==> src/rtl/hazard_pkg.sv <==
// Shared types and constants for the pipeline hazard stall/flush controller.
package hazard_pkg;

  localparam int unsigned REG_W = 5;
  localparam logic [REG_W-1:0] REG_ZERO = 5'd0;

  typedef enum logic [1:0] {
    RUN      = 2'd0,
    HOLD     = 2'd1,
    MEM_WAIT = 2'd2
  } state_t;

  // True when a non-$0 destination matches either source operand.
  function automatic logic reg_hit(input logic [REG_W-1:0] rd,
                                   input logic [REG_W-1:0] src_a,
                                   input logic [REG_W-1:0] src_b);
    return (rd != REG_ZERO) && ((rd == src_a) || (rd == src_b));
  endfunction

endpackage

==> src/rtl/hazard_stall_ctrl_watchdog.sv <==
// Memory-wait watchdog: saturating wait-cycle counter and sticky timeout flag.
module hazard_watchdog #(
  parameter int unsigned MEM_TIMEOUT = 255,
  parameter int unsigned TO_W        = 8
) (
  input  logic clk,
  input  logic rst_n,
  input  logic count_en,
  input  logic clear,
  output logic timeout
);

  logic [TO_W-1:0] count;
  logic            at_limit;
  logic            hit_limit;

  assign at_limit  = (count == TO_W'(MEM_TIMEOUT));
  assign hit_limit = count_en && (count == TO_W'(MEM_TIMEOUT - 1));

  // Counter stops at MEM_TIMEOUT; the flag sets on the edge the counter gets there.
  always_ff @(posedge clk or negedge rst_n) begin
    if (!rst_n) begin
      count   <= '0;
      timeout <= 1'b0;
    end else begin
      if (clear)
        count <= '0;
      else if (count_en && !at_limit)
        count <= count + TO_W'(1);
      if (hit_limit)
        timeout <= 1'b1;
    end
  end

endmodule

==> src/rtl/hazard_stall_ctrl.sv <==
// Stall/flush controller for the 5-stage pipeline: load-use, ID-branch operand,
// taken-branch squash and data-memory wait. Optional perf counter: HAZARD_PERF_CNT_EN.
module hazard_stall_ctrl
  import hazard_pkg::*;
#(
  parameter int unsigned MEM_TIMEOUT = 255,
  parameter int unsigned TO_W        = 8
`ifdef HAZARD_PERF_CNT_EN
  ,
  parameter int unsigned PERF_W      = 32
`endif
) (
  input  logic             clk,
  input  logic             rst_n,
  input  logic [REG_W-1:0] IFID_Rs,
  input  logic [REG_W-1:0] IFID_Rt,
  input  logic             IFID_UsesRt,
  input  logic             ID_Branch,
  input  logic [REG_W-1:0] IDEX_Rd,
  input  logic             IDEX_RegWrite,
  input  logic             IDEX_MemRead,
  input  logic [REG_W-1:0] EXMEM_Rd,
  input  logic             EXMEM_MemRead,
  input  logic             BranchTaken,
  input  logic             dmem_req,
  input  logic             dmem_ready,
  output logic             PCWrite,
  output logic             IFIDWrite,
  output logic             IDEX_Bubble,
  output logic             IFID_Flush,
  output logic             PipeFreeze,
  output logic             MemTimeout
`ifdef HAZARD_PERF_CNT_EN
  ,
  output logic [PERF_W-1:0] StallCount
`endif
);

  state_t state, state_nxt;
  logic   lu, br_ex, br_mem, mem_stall;
  logic   wd_count, wd_clear;

  assign lu = IDEX_MemRead && (IDEX_Rd != REG_ZERO) &&
              ((IDEX_Rd == IFID_Rs) || (IFID_UsesRt && (IDEX_Rd == IFID_Rt)));
  assign br_ex     = ID_Branch && IDEX_RegWrite && reg_hit(IDEX_Rd, IFID_Rs, IFID_Rt);
  assign br_mem    = ID_Branch && EXMEM_MemRead && reg_hit(EXMEM_Rd, IFID_Rs, IFID_Rt);
  assign mem_stall = dmem_req && !dmem_ready;

  always_ff @(posedge clk or negedge rst_n) begin
    if (!rst_n) state <= RUN;
    else        state <= state_nxt;
  end

  // Next state and pipeline controls; held at defaults while reset is asserted.
  always_comb begin
    state_nxt   = state;
    PCWrite     = 1'b1;
    IFIDWrite   = 1'b1;
    IDEX_Bubble = 1'b0;
    IFID_Flush  = 1'b0;
    PipeFreeze  = 1'b0;
    wd_count    = 1'b0;
    wd_clear    = 1'b0;
    if (rst_n) begin
      case (state)
        RUN: begin
          if (mem_stall) begin
            PipeFreeze = 1'b1;
            PCWrite    = 1'b0;
            IFIDWrite  = 1'b0;
            wd_count   = 1'b1;
            state_nxt  = MEM_WAIT;
          end else if (BranchTaken) begin
            IFID_Flush  = 1'b1;
            IDEX_Bubble = 1'b1;
          end else if (br_ex && IDEX_MemRead) begin
            PCWrite     = 1'b0;
            IFIDWrite   = 1'b0;
            IDEX_Bubble = 1'b1;
            state_nxt   = HOLD;
          end else if (lu || br_ex || br_mem) begin
            PCWrite     = 1'b0;
            IFIDWrite   = 1'b0;
            IDEX_Bubble = 1'b1;
          end
        end
        HOLD: begin
          PCWrite   = 1'b0;
          IFIDWrite = 1'b0;
          if (mem_stall) begin
            PipeFreeze = 1'b1;
            wd_count   = 1'b1;
            state_nxt  = MEM_WAIT;
          end else begin
            IDEX_Bubble = 1'b1;
            state_nxt   = RUN;
          end
        end
        MEM_WAIT: begin
          // Hazard inputs are frozen here and get re-evaluated back in RUN.
          if (!dmem_ready) begin
            PipeFreeze = 1'b1;
            PCWrite    = 1'b0;
            IFIDWrite  = 1'b0;
            wd_count   = 1'b1;
          end else begin
            wd_clear  = 1'b1;
            state_nxt = RUN;
          end
        end
        default: state_nxt = RUN;
      endcase
    end
  end

  hazard_watchdog #(
    .MEM_TIMEOUT (MEM_TIMEOUT),
    .TO_W        (TO_W)
  ) u_watchdog (
    .clk      (clk),
    .rst_n    (rst_n),
    .count_en (wd_count),
    .clear    (wd_clear),
    .timeout  (MemTimeout)
  );

`ifdef HAZARD_PERF_CNT_EN
  // Counts every cycle the PC is held (stall or freeze); wraps naturally.
  always_ff @(posedge clk or negedge rst_n) begin
    if (!rst_n)
      StallCount <= '0;
    else if (!PCWrite)
      StallCount <= StallCount + PERF_W'(1);
  end
`endif

endmodule

==> config.mk <==
export PLATFORM = ihp-sg13g2
export DESIGN_NAME = hazard_stall_ctrl
export DESIGN_NICKNAME = d
export VERILOG_FILES = /design/src/rtl/hazard_pkg.sv /design/src/rtl/hazard_stall_ctrl_watchdog.sv /design/src/rtl/hazard_stall_ctrl.sv
export SDC_FILE = /design/constraint.sdc
export NUM_CORES = 1
export LEC_CHECK = 0
export BUFFER_PORTS_ARGS = -buffer_cell sg13g2_buf_2
export CAP_MARGIN = 30
export CELL_PAD_IN_SITES_DETAIL_PLACEMENT = 1
export CELL_PAD_IN_SITES_GLOBAL_PLACEMENT = 1
export CORE_MARGIN = 30
export CORE_UTILIZATION = 41
export DETAILED_ROUTE_END_ITERATION = 10
export GPL_TIMING_DRIVEN = 0
export PLACE_DENSITY_LB_ADDON = 0.1
export SLEW_MARGIN = 10
export SYNTH_ARGS = -nofsm -noshare
export SYNTH_HDL_FRONTEND = slang
export SYNTH_SLANG_ARGS = --single-unit
==> constraint.sdc <==
create_clock -name clk -period 2.6 [get_ports clk]
set_input_delay 0.78 -clock clk [delete_from_list [all_inputs] [get_ports clk]]
set_output_delay 0.78 -clock clk [all_outputs]
set_load 0.05 [all_outputs]
* Word level (Yosys, flattened, before mapping)
Cells that the tools add are included.
** Word-level totals
- Bits in registers :: 11
- Latch bits :: 0
- Bits in writable memories :: 0
- Bits in read-only memories :: 0
- Input bits :: 30
- Output and inout bits :: 6
- Logic and storage cells :: 73
- Memories :: 0
** Cells by class
- Add/sub/neg operators :: 1
- Multiply operators :: 0
- Div/mod/pow operators :: 0
- $lt $le $gt $ge :: 0
- Eq/ne operators :: 11
- Shift-type cells :: 0
- Mux-type cells :: 32
- Bitwise operators :: 0
- Reductions and logical operators :: 26
** Operators by type and width (count)
- $mux W1 :: 21
- $eq A5 B5 Y1 :: 4
- $eq A8 B8 Y1 const B :: 2
- $mux W8 :: 2
- $logic_and A1 B1 Y1 :: 13
- $mux W2 :: 5
- $reduce_bool A5 Y1 :: 2
- $add A8 B1 Y8 const B :: 1
- $ne A3 B3 Y1 const B :: 2
- $pmux W2 S3 :: 1
- $logic_or A1 B1 Y1 :: 5
- $pmux W1 S2 :: 2
- $reduce_and A4 Y1 :: 1
- $pmux W1 S3 :: 1
- $eq A2 B1 Y1 const B :: 1
- $eq A2 B2 Y1 const B :: 1
- $logic_not A1 Y1 :: 2
- $logic_not A2 Y1 :: 1
- $ne A2 B2 Y1 const B :: 1
- $reduce_bool A2 Y1 :: 1
- $reduce_or A2 Y1 :: 1

* Depth between registers and ports, before layout
Gate-level depths: netlist of run 1.
- Word-level depth :: 12
- Gate-level depth with buffers :: 6
- Depth with buffers taken out :: 5

* Hierarchy
Synthesis of run 1 repeated with hierarchy kept, for this count alone.
** Unflattened totals
- Cell total of the unflattened synthesis :: 119
- Area total of the unflattened synthesis :: 1643.8 µm²
** Modules (own cells, without submodules)
- hazard_stall_ctrl :: instances 1, cells each 72, area an instance 847.3 µm², seq. area each 98.0 µm²
- hazard_watchdog :: instances 1, cells each 47, area an instance 796.5 µm², seq. area each 440.9 µm²

* Worst setup path after synthesis of run 1
Ideal clock, no wire load.
- Kind :: in2out
- From :: input IDEX_Rd[4]
- To :: output PCWrite
- Arrival time :: 1905 ps
- Required time :: 1820 ps
- Path slack :: -85 ps
- Stages on the path :: 6
- Path buffers :: 1
- Cells stage by stage :: nor4_1 > a221oi_1 > a22oi_1 > a21oi_1 > a21oi_1 > buf_1
** On the way
- Cells in the longest elaborated chain, start to end :: 12
- Elaborated cells on any way between the ends :: 19
- Classes of those cells :: eq/ne (2); mux (6); reduce/logical (11)
** RTL lines
- start, declared :: RTL line hazard_stall_ctrl.sv:19 : input logic [REG_W-1:0] IDEX_Rd,
- $eq A5 B5 Y1 :: RTL line hazard_pkg.sv:17, hazard_stall_ctrl.sv:44
- $logic_and A1 B1 Y1 or $logic_or A1 B1 Y1 (tied branches) :: RTL line hazard_stall_ctrl.sv:44, hazard_pkg.sv:17
- $logic_or A1 B1 Y1 or $logic_and A1 B1 Y1 (tied branches) :: RTL line hazard_stall_ctrl.sv:44, hazard_pkg.sv:17
- $logic_and A1 B1 Y1 (on tied branches) :: RTL line hazard_stall_ctrl.sv:43, hazard_stall_ctrl.sv:45
- $logic_or A1 B1 Y1 (2 in a row) :: RTL line hazard_stall_ctrl.sv:81 : end else if (lu || br_ex || br_mem) begin
- $mux W1
- $mux W1 (*) (3 in a row)
- $pmux W1 S3 (*)
- $mux W1 (*)
- end, declared :: RTL line hazard_stall_ctrl.sv:27 : output logic PCWrite,
Every way passes the cells marked *; elsewhere a longest branch is shown, timed or not.

* Final worst setup path of run 1
- From :: input rst_n
- To :: output IDEX_Bubble
** On the way
- Cells in the longest elaborated chain, start to end :: 1
** RTL lines
- start, declared :: RTL line hazard_stall_ctrl.sv:14 : input logic rst_n,
- $mux W1 :: RTL line hazard_stall_ctrl.sv:64 : if (rst_n) begin
- end, declared :: RTL line hazard_stall_ctrl.sv:29 : output logic IDEX_Bubble,
No other way between the ends.

==> metrics.md, run 1 <==
| Metric | Value |
|---|---|
| Drt first pass iters | `4` |
| Ant diodes | `0` |
| Largest delay share family, worst path | `buffers and inverters` |
| Slew margin rel. | `90.7%` |
| Avg Inst Size Synth | `13.9 µm²` |
| Max-fanout violation count | `0` |
| CP max-delay cell | `nand4_1` |
| Site Rows | `16` |
| Clk_skew | `0.00600 ns` |
| Detailed Route Iter0 Violations | `71` |
| Die Height | `124 µm` |
| Least-Margin Pin Slew | `0.232 ns` |
| H-tree depth reported by CTS | `1` |
| Routed vias/inst | `6.32` |
| Fin crit share | `97.7%` |
| Routed wire length | `4.76 mm` |
| Slowest cell delay on critical path | `0.12 ns` |
| Synthesized area | `1680 µm²` |
| Synth unique cells | `26` |
| CTS max path bufs | `2` |
| Power per cell area | `233 nW/µm²` |
| DIE WIDTH | `124 µm` |
| Fmax | `0.394 GHz` |
| Antenna violations before repair | `0` |
| Worst min path class | `reg -> reg` |
| IR drop worst, VDD | `1670 µV` |
| P&R area growth vs syn | `27.1%` |
| Final setup vio count | `0` |
| Routed length per instance | `28.5 µm` |
| Largest net degree at the start of global routing | `9` |
| Slew Limit Fails | `0` |
| Leak | `96.3 nW` |
| Cell Chain, Critical Path | `buf_2 -> buf_8 -> buf_8 -> buf_4 -> nand2b_1 -> nor2_2 -> nand4_1 -> o21ai_1 -> a21o_1 -> buf_4` |
| Starting density of the core | `43.8%` |
| First-pass GRT wire length | `7.10 mm` |
| Clk sinks | `11` |
| Status | `finished clean` |
| DRC | `0` |
| Critical-path maximum fanout | `8` |
| DIE AREA | `15400 µm²` |
| Final #Nets | `198` |
| Fill cells | `300` |
| Share of layout cells above drive strength 1 | `28.1%` |
| CTS tree | `done` |
| Buf/Inv on CP | `5` |
| Placed inst area | `2020 µm²` |
| Mapped Cells | `121` |
| Tap cell count | `0` |
| Skew-Pair Late Insertion Delay | `0.17 ns` |
| CTS root buf | `buf_2` |
| Max cap viols | `0` |
| Syn nets | `151` |
| Sequential fraction of the synthesis area | `32.1%` |
| Vias | `1055` |
| Fin crit period | `2.54 ns` |
| CP Class | `in -> out` |
| Reg clk slew, reported paths | `0.07 ns` |
| Post-detail-place hpwl | `3.95 mm` |
| WP data required | `1.82 ns` |
| #FFs+latches synth | `11` |
| Synth warn | `1` |
| Final instance area | `2130 µm²` |
| Hold Fails Final Rpt | `0` |
| Routed Antenna Nets | `0` |
| Worst setup SP type | `primary input` |
| Setup Total Neg Slack | `0 ns` |
| Port bufs | `35` |
| Worst endpoint data arrival time | `1.76 ns` |
| Crit. End Element | `output pin` |
| All-Layer GR Usage | `4.05%` |
| Remaining global-route overflow | `0` |
| Placer congestion estimate | `0.576` |
| IO Pins | `36` |
| Cts hold-fix bufs | `0` |
| Core area | `3830 µm²` |
| Vias in the first global route | `1067` |
| CTS Buf Count | `3` |
cell families (layout without fill, tap and decap cells):
logic type,Yosys count,count (layout),share of synthesized area [%]
AND/OR/NAND/NOR,52,52,29.6
AO/OA/AOI/OAI,32,32,18.9
XOR/XNOR,18,18,15.6
flip-flops,11,11,32.1
buffers and inverters,8,54,3.78
metrics by stage:
step	utilization [%]	total power [mW]	setup WS, ns	hold slack (ns)	std cells
final	55.7	0.498	0.0596	0.298	167
after detailed placement	52.8	0.432	-0.263	0.276	159
after floorplan	-	0.377	0.0862	0.279	121
after CTS	54.6	0.495	0.00989	0.297	164
after global routing	55.7	0.522	-0.00576	0.313	167
after global placement	52.2	0.424	0.0692	0.269	156
path summary, 6_finish.rpt:
check,startpoint,end,slack [ns],cells after the start
min in group asynchronous,rst_n,u_watchdog.count[2]$_DFFE_PN0P_,0.87,2
worst min register to register,u_watchdog.timeout$_DFFE_PN0P_,u_watchdog.timeout$_DFFE_PN0P_,0.30,2
max in group asynchronous,rst_n,u_watchdog.count[6]$_DFFE_PN0P_,1.63,2
worst max register to register,state[1]$_DFFE_PN0P_,u_watchdog.count[6]$_DFFE_PN0P_,1.38,5
worst max-delay path,rst_n,IDEX_Bubble,0.06,10
worst min-delay path,u_watchdog.timeout$_DFFE_PN0P_,u_watchdog.timeout$_DFFE_PN0P_,0.30,2
sequential cells by signal, indices dropped and copies added, names as in the netlist:
| name | cells |
|---|---|
| u_watchdog.count | 8 |
| state | 2 |
| u_watchdog.timeout | 1 |
Yosys cell counts (all sizes together):
| library cell | n | area share [%] |
|---|---|---|
| a21oi | 12 | 6.8 |
| and4 | 1 | 0.86 |
| inv | 6 | 1.9 |
| nand4 | 7 | 4.5 |
| xor2 | 18 | 16 |
| o21ai | 14 | 7.6 |
| nor2b | 2 | 1.1 |
| buf | 2 | 1.8 |
| nand3 | 7 | 3.8 |
| nor2 | 6 | 2.6 |
| or2 | 2 | 1.1 |
| dfrbpq | 11 | 32 |
| and2 | 3 | 1.6 |
| nand2b | 7 | 4.4 |
| and3 | 2 | 1.5 |
| a21o | 2 | 1.5 |
| nand2 | 6 | 2.6 |
| nor3 | 5 | 2.7 |
| nand3b | 1 | 0.76 |
| nor4 | 2 | 1.3 |
| or3 | 1 | 0.76 |
| a221oi | 2 | 1.7 |
| a22oi | 2 | 1.3 |
timing repair:
item	4_1_cts	5_1_grt
setup buffers	1	3
gates resized for setup	7	2
setup endpoints to repair	4	3
pin swaps	2	3
placed cells by master (no fill, tap or decap):
| cell type | synthesis | routed |
|---|---|---|
| nand2b_1 | 5 | 5 |
| a221oi_1 | 2 | 2 |
| a22oi_1 | 2 | 2 |
| nor3_1 | 5 | 5 |
| nor4_2 | 0 | 1 |
| buf_1 | 1 | 6 |
| nand3b_1 | 1 | 1 |
| or2_1 | 2 | 2 |
| nor2_2 | 0 | 1 |
| buf_8 | 1 | 2 |
| nor4_1 | 2 | 1 |
| o21ai_1 | 14 | 14 |
| buf_2 | 0 | 36 |
| and4_1 | 1 | 1 |
| or3_1 | 1 | 1 |
| a21oi_1 | 11 | 10 |
| and2_1 | 3 | 3 |
| nand4_1 | 7 | 7 |
| a21o_1 | 2 | 2 |
| nand2_1 | 6 | 6 |
| inv_1 | 6 | 7 |
| nor2b_1 | 2 | 2 |
| nor2_1 | 6 | 5 |
| nand2b_2 | 2 | 2 |
| buf_4 | 0 | 3 |
| a21oi_2 | 1 | 2 |
| nand3_1 | 7 | 7 |
| xor2_1 | 18 | 18 |
| and3_1 | 2 | 2 |
| dfrbpq_1 | 11 | 11 |
worst register-to-register path, stage by stage, from the launching register on:
cell	delay [ns]
dfrbpq_1	0.25
nand2b_1	0.13
a21oi_2	0.18
nand4_1	0.27
or3_1	0.19
a21oi_1	0.07
layout make-up:
cell class              count  area [µm²]  area share (%)
clock inverters             1        5.44           0.255
plain buffers               2        30.8            1.45
repair buffers             42         403            18.9
flip-flops and latches     11         539            25.3
multi-input cells         102        1100            51.4
inverters                   6        32.7            1.53
clock buffers               3        27.2            1.28
where the power goes:
part	switching (mW)	internal (mW)
Clock	0.0367	0.0243
Sequential	0.0323	0.273
Combinational	0.0702	0.0608
per-layer routing:
metal	vias to the layer above	routed length [µm]	track usage, %	part of all wire, %
Metal3	24	2070	6.41	44
Metal2	498	2610	10.2	55
Metal5	-	0	0	0
Metal1	533	-	-	-
Metal4	0	78	0	1.6
(Power assumes the default switching activity.)
==> inputs of run 2 (changes only) <==
- CORE_UTILIZATION: 41 -> 42
- CTS_BUF_LIST: unset -> sg13g2_buf_8
==> metrics.md, run 2 (synthesis results as in run 1) <==
| Metric | Value |
|---|---|
| Status | `finished clean (unchanged)` |
| Clk_skew | `0.00130 ns (was 0.00600 ns)` |
| IR drop worst, VDD | `673 µV (was 1670 µV)` |
| Most frequent cells in the layout | `32 x buf_2, 18 x xor2_1, 14 x o21ai_1 (was 36 x buf_2, 18 x xor2_1, 14 x o21ai_1)` |
| Core area | `3800 µm² (was 3830 µm²)` |
| Fmax | `0.401 GHz (was 0.394 GHz)` |
| Sequential Power Share | `53.4% (was 61.4%)` |
| Starting density of the core | `44.1% (was 43.8%)` |
| Port bufs | `35 (unchanged)` |
| Fin crit period | `2.49 ns (was 2.54 ns)` |
| CTS Buf Count | `3 (unchanged)` |
| DIE WIDTH | `123 µm (was 124 µm)` |
| Combinational share of power | `24.4% (was 26.3%)` |
| Share of layout cells above drive strength 1 | `28.9% (was 28.1%)` |
| Largest net degree at the start of global routing | `9 (unchanged)` |
| Final instance area | `2250 µm² (was 2130 µm²)` |
| Cts hold-fix bufs | `0 (unchanged)` |
| Biggest register | `u_watchdog.count (unchanged)` |
| CTS root buf | `buf_8 (was buf_2)` |
| Post-detail-place hpwl | `4.15 mm (was 3.95 mm)` |
| Most common cell after layout, fill and taps aside | `buf_2 (unchanged)` |
| Worst endpoint data arrival time | `1.71 ns (was 1.76 ns)` |
| Final setup vio count | `0 (unchanged)` |
| Routed wire length | `4.93 mm (was 4.76 mm)` |
| Fin crit share | `96.0% (was 97.7%)` |
| Final cell count without fillers | `166 (was 167)` |
| Antenna violations before repair | `0 (unchanged)` |
| Drt first pass iters | `4 (unchanged)` |
| Placer congestion estimate | `0.540 (was 0.576)` |
| Slew margin rel. | `89.9% (was 90.7%)` |
| IO Pins | `36 (unchanged)` |
| Power share of the clock group | `22.3% (was 12.3%)` |
| Switching power share of the total | `25.8% (was 28.0%)` |
| Remaining global-route overflow | `0 (unchanged)` |
| CP Class | `in -> out (unchanged)` |
| All-Layer GR Usage | `4.25% (was 4.05%)` |
| Die Height | `123 µm (was 124 µm)` |
| Routed length per instance | `29.7 µm (was 28.5 µm)` |
| RR Endpoint | `u_watchdog.count[6]$_DFFE_PN0P_ (unchanged)` |
| WP data required | `1.82 ns (about the same)` |
| Worst hold stages | `2 (unchanged)` |
| Detailed Route Iter0 Violations | `90 (was 71)` |
| Max FFs per register | `8 (unchanged)` |
| Worst Reg-to-Reg Cells | `5 (unchanged)` |
| Power per cell area | `257 nW/µm² (was 233 nW/µm²)` |
| R2r setup slk | `1.36 ns (was 1.38 ns)` |
| Clk sinks | `11 (unchanged)` |
| Slew Limit Fails | `0 (unchanged)` |
| Worst min path class | `reg -> reg (unchanged)` |
| Vias in the first global route | `1077 (was 1067)` |
| Site Rows | `16 (unchanged)` |
| DRC | `0 (unchanged)` |
| First-pass GRT wire length | `7.30 mm (was 7.10 mm)` |
| Critical-path maximum fanout | `8 (unchanged)` |
| Worst R2R Start | `state[1]$_DFFE_PN0P_ (unchanged)` |
| Max cap viols | `0 (unchanged)` |
| Total Power | `578 µW (was 498 µW)` |
| Sw Pwr | `149 µW (was 139 µW)` |
| CTS max path bufs | `2 (unchanged)` |
| Fill cells | `275 (was 300)` |
| Cell Count Post-Placement | `159 (unchanged)` |
| P&R area growth vs syn | `34.2% (was 27.1%)` |
| Routed Antenna Nets | `0 (unchanged)` |
| CTS tree | `done (unchanged)` |
| Pint | `429 µW (was 358 µW)` |
| Tap cell count | `0 (unchanged)` |
| Reg clk slew, reported paths | `0.03 ns (was 0.07 ns)` |
| Least-Margin Pin Slew | `0.253 ns (was 0.232 ns)` |
| Worst setup SP type | `primary input (unchanged)` |
| Worst setup startpoint | `rst_n (unchanged)` |
| Crit. End Element | `output pin (unchanged)` |
| H-tree depth reported by CTS | `1 (unchanged)` |
| CP endpoint | `IDEX_Bubble (unchanged)` |
| Routed vias/inst | `6.34 (was 6.32)` |
| Placed inst area | `2020 µm² (unchanged)` |
| Vias | `1052 (was 1055)` |
| Leak | `93.4 nW (was 96.3 nW)` |
| Top Registers | `u_watchdog.count: 8 flops, state: 2 flops, u_watchdog.timeout: 1 flops (unchanged)` |
| Max-fanout violation count | `0 (unchanged)` |
| Hold Fails Final Rpt | `0 (unchanged)` |
| Skew-Pair Late Insertion Delay | `0.13 ns (was 0.17 ns)` |
| Final #Nets | `197 (was 198)` |
| Setup Total Neg Slack | `0 ns (unchanged)` |
| Unrepaired setup endpoints after global routing | `no` |
| Ant diodes | `0 (unchanged)` |
| DIE AREA | `15200 µm² (was 15400 µm²)` |
[run 2: area by class of cell]
cell class / instances / area (µm²) / share of cell area [%]
Sequential cell: 11 / 539 / 23.9
Timing Repair Buffer: 41 / 450 / 20.0
Inverter: 6 / 32.7 / 1.45
Multi-Input combinational cell: 102 / 1100 / 48.9
Clock inverter: 1 / 5.44 / 0.242
Clock buffer: 3 / 70.8 / 3.14
Buffer: 2 / 52.6 / 2.34
[run 2: metal layers]
metal / vias to the layer above / track usage [%] / wire, µm
Metal5: - / 0 / 0
Metal2: 503 / 12.0 / 2970
Metal3: 15 / 5.75 / 1890
Metal1: 534 / - / -
Metal4: 0 / 0 / 70
[run 2: metrics by stage]
step | utilization, % | worst slack [ns] | hold WS, ns
after CTS | 56.0 | 0.0123 | 0.284
after global routing | 59.2 | 0.0129 | 0.295
final | 59.2 | 0.105 | 0.280
after global placement | 52.6 | 0.0861 | 0.275
after detailed placement | 53.2 | -0.318 | 0.276
after floorplan | - | 0.0862 | 0.279
[run 2: power groups by stage]
stage	combinational (mW)	sequential [mW]	clock (mW)
floorplan	0.0781	0.299	0
global placement	0.117	0.305	0
detailed placement	0.125	0.309	0
CTS	0.129	0.307	0.131
global route	0.152	0.313	0.137
finish	0.141	0.309	0.129
[run 2: timing repair]
item	in CTS	in global routing
cloned	0	0
pin swaps	4	3
endpoints found under the setup margin	3	3
gates resized for setup	7	8
setup buffers	0	3
[run 2: worst min-delay path by stage]
stage / slack [ns] / from / end
after floorplan: 0.28 / u_watchdog.count[4]$_DFFE_PN0P_ / u_watchdog.count[4]$_DFFE_PN0P_
after detailed placement: 0.28 / u_watchdog.timeout$_DFFE_PN0P_ / u_watchdog.timeout$_DFFE_PN0P_
after global placement: 0.28 / u_watchdog.timeout$_DFFE_PN0P_ / u_watchdog.timeout$_DFFE_PN0P_
after CTS: 0.28 / u_watchdog.timeout$_DFFE_PN0P_ / u_watchdog.timeout$_DFFE_PN0P_
final: 0.28 / u_watchdog.timeout$_DFFE_PN0P_ / u_watchdog.timeout$_DFFE_PN0P_
after global routing: 0.29 / u_watchdog.timeout$_DFFE_PN0P_ / u_watchdog.timeout$_DFFE_PN0P_
[run 2: critical path, cell delays in order]
cell      delay, ns
buf_8          0.05
buf_8          0.08
buf_16         0.07
buf_16         0.07
nand2b_2       0.05
nor2_2         0.10
nand4_1        0.14
o21ai_1        0.14
a21o_1         0.12
buf_8          0.10
==> inputs of run 3 (changes only) <==
- RECOVER_POWER: unset -> 50
==> metrics.md, run 3 (synthesis results as in run 1) <==
| Metric | Value |
|---|---|
| Crit. End Element | `output pin (unchanged)` |
| Gr busiest metal | `Metal2 (unchanged)` |
| Remaining global-route overflow | `0 (unchanged)` |
| Least-Margin Pin Slew | `0.334 ns (was 0.253 ns)` |
| Cell Chain, Critical Path | `buf_8 -> buf_8 -> buf_16 -> buf_16 -> nand2b_2 -> nor2_2 -> nand4_1 -> o21ai_1 -> a21o_1 -> buf_8 (unchanged)` |
| CP max-delay cell | `nand4_1 (unchanged)` |
| Worst endpoint data arrival time | `1.72 ns (was 1.71 ns)` |
| Clk sinks | `11 (unchanged)` |
| Starting density of the core | `44.1% (unchanged)` |
| WHS | `0.280 ns (about the same)` |
| H-tree depth reported by CTS | `1 (unchanged)` |
| CTS root buf | `buf_8 (unchanged)` |
| Vias | `1057 (was 1052)` |
| Buf/Inv on CP | `5 (unchanged)` |
| Share of layout cells above drive strength 1 | `27.7% (was 28.9%)` |
| Worst R2R Start | `state[1]$_DFFE_PN0P_ (unchanged)` |
| CTS Buf Count | `3 (unchanged)` |
| Metal2 usage | `12.0% (unchanged)` |
| Max FFs per register | `8 (unchanged)` |
| Final #Nets | `197 (unchanged)` |
| WP data required | `1.82 ns (about the same)` |
| Hold Fails Final Rpt | `0 (unchanged)` |
| Most frequent cells in the layout | `31 x buf_2, 18 x xor2_1, 14 x o21ai_1 (was 32 x buf_2, 18 x xor2_1, 14 x o21ai_1)` |
| Leak | `93.6 nW (was 93.4 nW)` |
| Max-fanout violation count | `0 (unchanged)` |
| CTS max path bufs | `2 (unchanged)` |
| DIE AREA | `15200 µm² (unchanged)` |
| Final setup vio count | `0 (unchanged)` |
| Worst setup SP type | `primary input (unchanged)` |
| Die Height | `123 µm (unchanged)` |
| CTS tree | `done (unchanged)` |
| Antenna violations before repair | `0 (unchanged)` |
| Most common cell after layout, fill and taps aside | `buf_2 (unchanged)` |
| Power per cell area | `258 nW/µm² (was 257 nW/µm²)` |
| Metal3 usage | `5.75% (unchanged)` |
| Top Registers | `u_watchdog.count: 8 flops, state: 2 flops, u_watchdog.timeout: 1 flops (unchanged)` |
| Status | `finished clean (unchanged)` |
| Routed Antenna Nets | `0 (unchanged)` |
| Critical Path Most Common Cell | `buf_8 (unchanged)` |
| Placer congestion estimate | `0.540 (unchanged)` |
| Max cap viols | `0 (unchanged)` |
| Worst hold stages | `2 (unchanged)` |
| Port bufs | `35 (unchanged)` |
| Site Rows | `16 (unchanged)` |
| Metal4 GRT Util | `0% (unchanged)` |
| Cts hold-fix bufs | `0 (unchanged)` |
| Tap cell count | `0 (unchanged)` |
| Slew margin rel. | `86.7% (was 89.9%)` |
| Largest delay share family, worst path | `buffers and inverters (unchanged)` |
| Vias in the first global route | `1077 (unchanged)` |
| Slowest cell delay on critical path | `0.14 ns (about the same)` |
| RR Endpoint | `u_watchdog.count[6]$_DFFE_PN0P_ (unchanged)` |
| Fmax | `0.400 GHz (was 0.401 GHz)` |
| Routed vias/inst | `6.37 (was 6.34)` |
| Fin crit period | `2.50 ns (was 2.49 ns)` |
| DIE WIDTH | `123 µm (unchanged)` |
| Reg clk slew, reported paths | `0.03 ns (about the same)` |
| Worst Reg-to-Reg Cells | `5 (unchanged)` |
| First-pass GRT wire length | `7.30 mm (unchanged)` |
| P&R area growth vs syn | `33.7% (was 34.2%)` |
| IO Pins | `36 (unchanged)` |
| Drt first pass iters | `4 (unchanged)` |
| Reg area | `539 µm² (unchanged)` |
| Biggest register | `u_watchdog.count (unchanged)` |
| Setup Total Neg Slack | `0 ns (unchanged)` |
| Clk_skew | `0.00104 ns (was 0.00130 ns)` |
| Unrepaired setup endpoints after global routing | `no (unchanged)` |
| Core area | `3800 µm² (unchanged)` |
| Routed wire length | `4.94 mm (was 4.93 mm)` |
| Routed length per instance | `29.8 µm (was 29.7 µm)` |
| Worst min path class | `reg -> reg (unchanged)` |
| Slew Limit Fails | `0 (unchanged)` |
| Hold Path Origin | `u_watchdog.timeout$_DFFE_PN0P_ (unchanged)` |
| Area of the multi-input gates | `1100 µm² (about the same)` |
| R2r setup slk | `1.21 ns (was 1.36 ns)` |
| IR drop worst, VDD | `670 µV (was 673 µV)` |
| CP Class | `in -> out (unchanged)` |
| Skew-Pair Late Insertion Delay | `0.13 ns (about the same)` |
| Post-detail-place hpwl | `4.15 mm (unchanged)` |
| DRC | `0 (unchanged)` |
| Detailed Route Iter0 Violations | `115 (was 90)` |
| Largest net degree at the start of global routing | `9 (unchanged)` |
| Fill cells | `276 (was 275)` |
| Ant diodes | `0 (unchanged)` |
| All-Layer GR Usage | `4.25% (unchanged)` |
| Worst Hold Path EP | `u_watchdog.timeout$_DFFE_PN0P_ (unchanged)` |
| Critical-path maximum fanout | `8 (unchanged)` |
| Fin crit share | `96.1% (was 96.0%)` |
[run 3: cell types whose count changed in the layout (fill, tap and decap cells not counted)]
| cell | change |
|---|---|
| a21oi_2 | -1 |
| a21oi_1 | +1 |
| buf_1 | +1 |
| buf_2 | -1 |
[run 3: where the power goes]
group / switching [mW] / total (mW) / internal (mW)
Combinational: 0.0731 / 0.140 / 0.0670
Sequential: 0.0323 / 0.308 / 0.276
Clock: 0.0436 / 0.130 / 0.0861
Total: 0.149 / 0.578 / 0.429
[run 3: through the flow]
step / total power, mW / std cells / worst slack [ns] / area [µm²] / util [%]
finish: 0.578 / 166 / 0.101 / 2240 / 59.0
global route: 0.601 / 166 / 0.0129 / 2240 / 59.0
detailed placement: 0.434 / 159 / -0.318 / 2020 / 53.2
CTS: 0.567 / 163 / 0.0123 / 2130 / 56.0
floorplan: 0.377 / 121 / 0.0862 / 1680 / -
global placement: 0.423 / 156 / 0.0861 / 2000 / 52.6
[run 3: layout make-up]
cell class                 instances  area share (%)
buffer                             2            2.34
multi-input combinational        102            48.8
timing repair buffer              41            20.0
clock buffer                       3            3.15
sequential                        11            24.0
inverter                           6            1.46
clock inverter                     1           0.243
[run 3: how the worst max path moves through the flow]
stage | from | endpoint | slack (ns) | cells past startpoint
after floorplan | IDEX_Rd[4] | PCWrite | 0.09 | 6
after global placement | rst_n | IDEX_Bubble | 0.09 | 8
after detailed placement | rst_n | IDEX_Bubble | -0.32 | 10
after CTS | rst_n | PCWrite | 0.01 | 10
after global routing | rst_n | IDEX_Bubble | 0.01 | 10
final | rst_n | IDEX_Bubble | 0.10 | 10
[run 3: layer usage]
layer | up-vias | wire length, µm
Metal1 | 533 | -
Metal5 | - | 0
Metal3 | 34 | 1870
Metal2 | 490 | 2890
Metal4 | 0 | 189
[run 3: worst register-to-register path, delay by kind of cell (launching register included)]
family	cells	stage delay [ns]
flops	1	0.25
compound gates	2	0.36
simple gates	3	0.65
[run 3: repair_timing]
| action | CTS | global route |
|---|---|---|
| pin swaps | 4 | 3 |
| resized for setup | 7 | 8 |
| setup buffers | 0 | 3 |
| endpoints found under the setup margin | 3 | 3 |
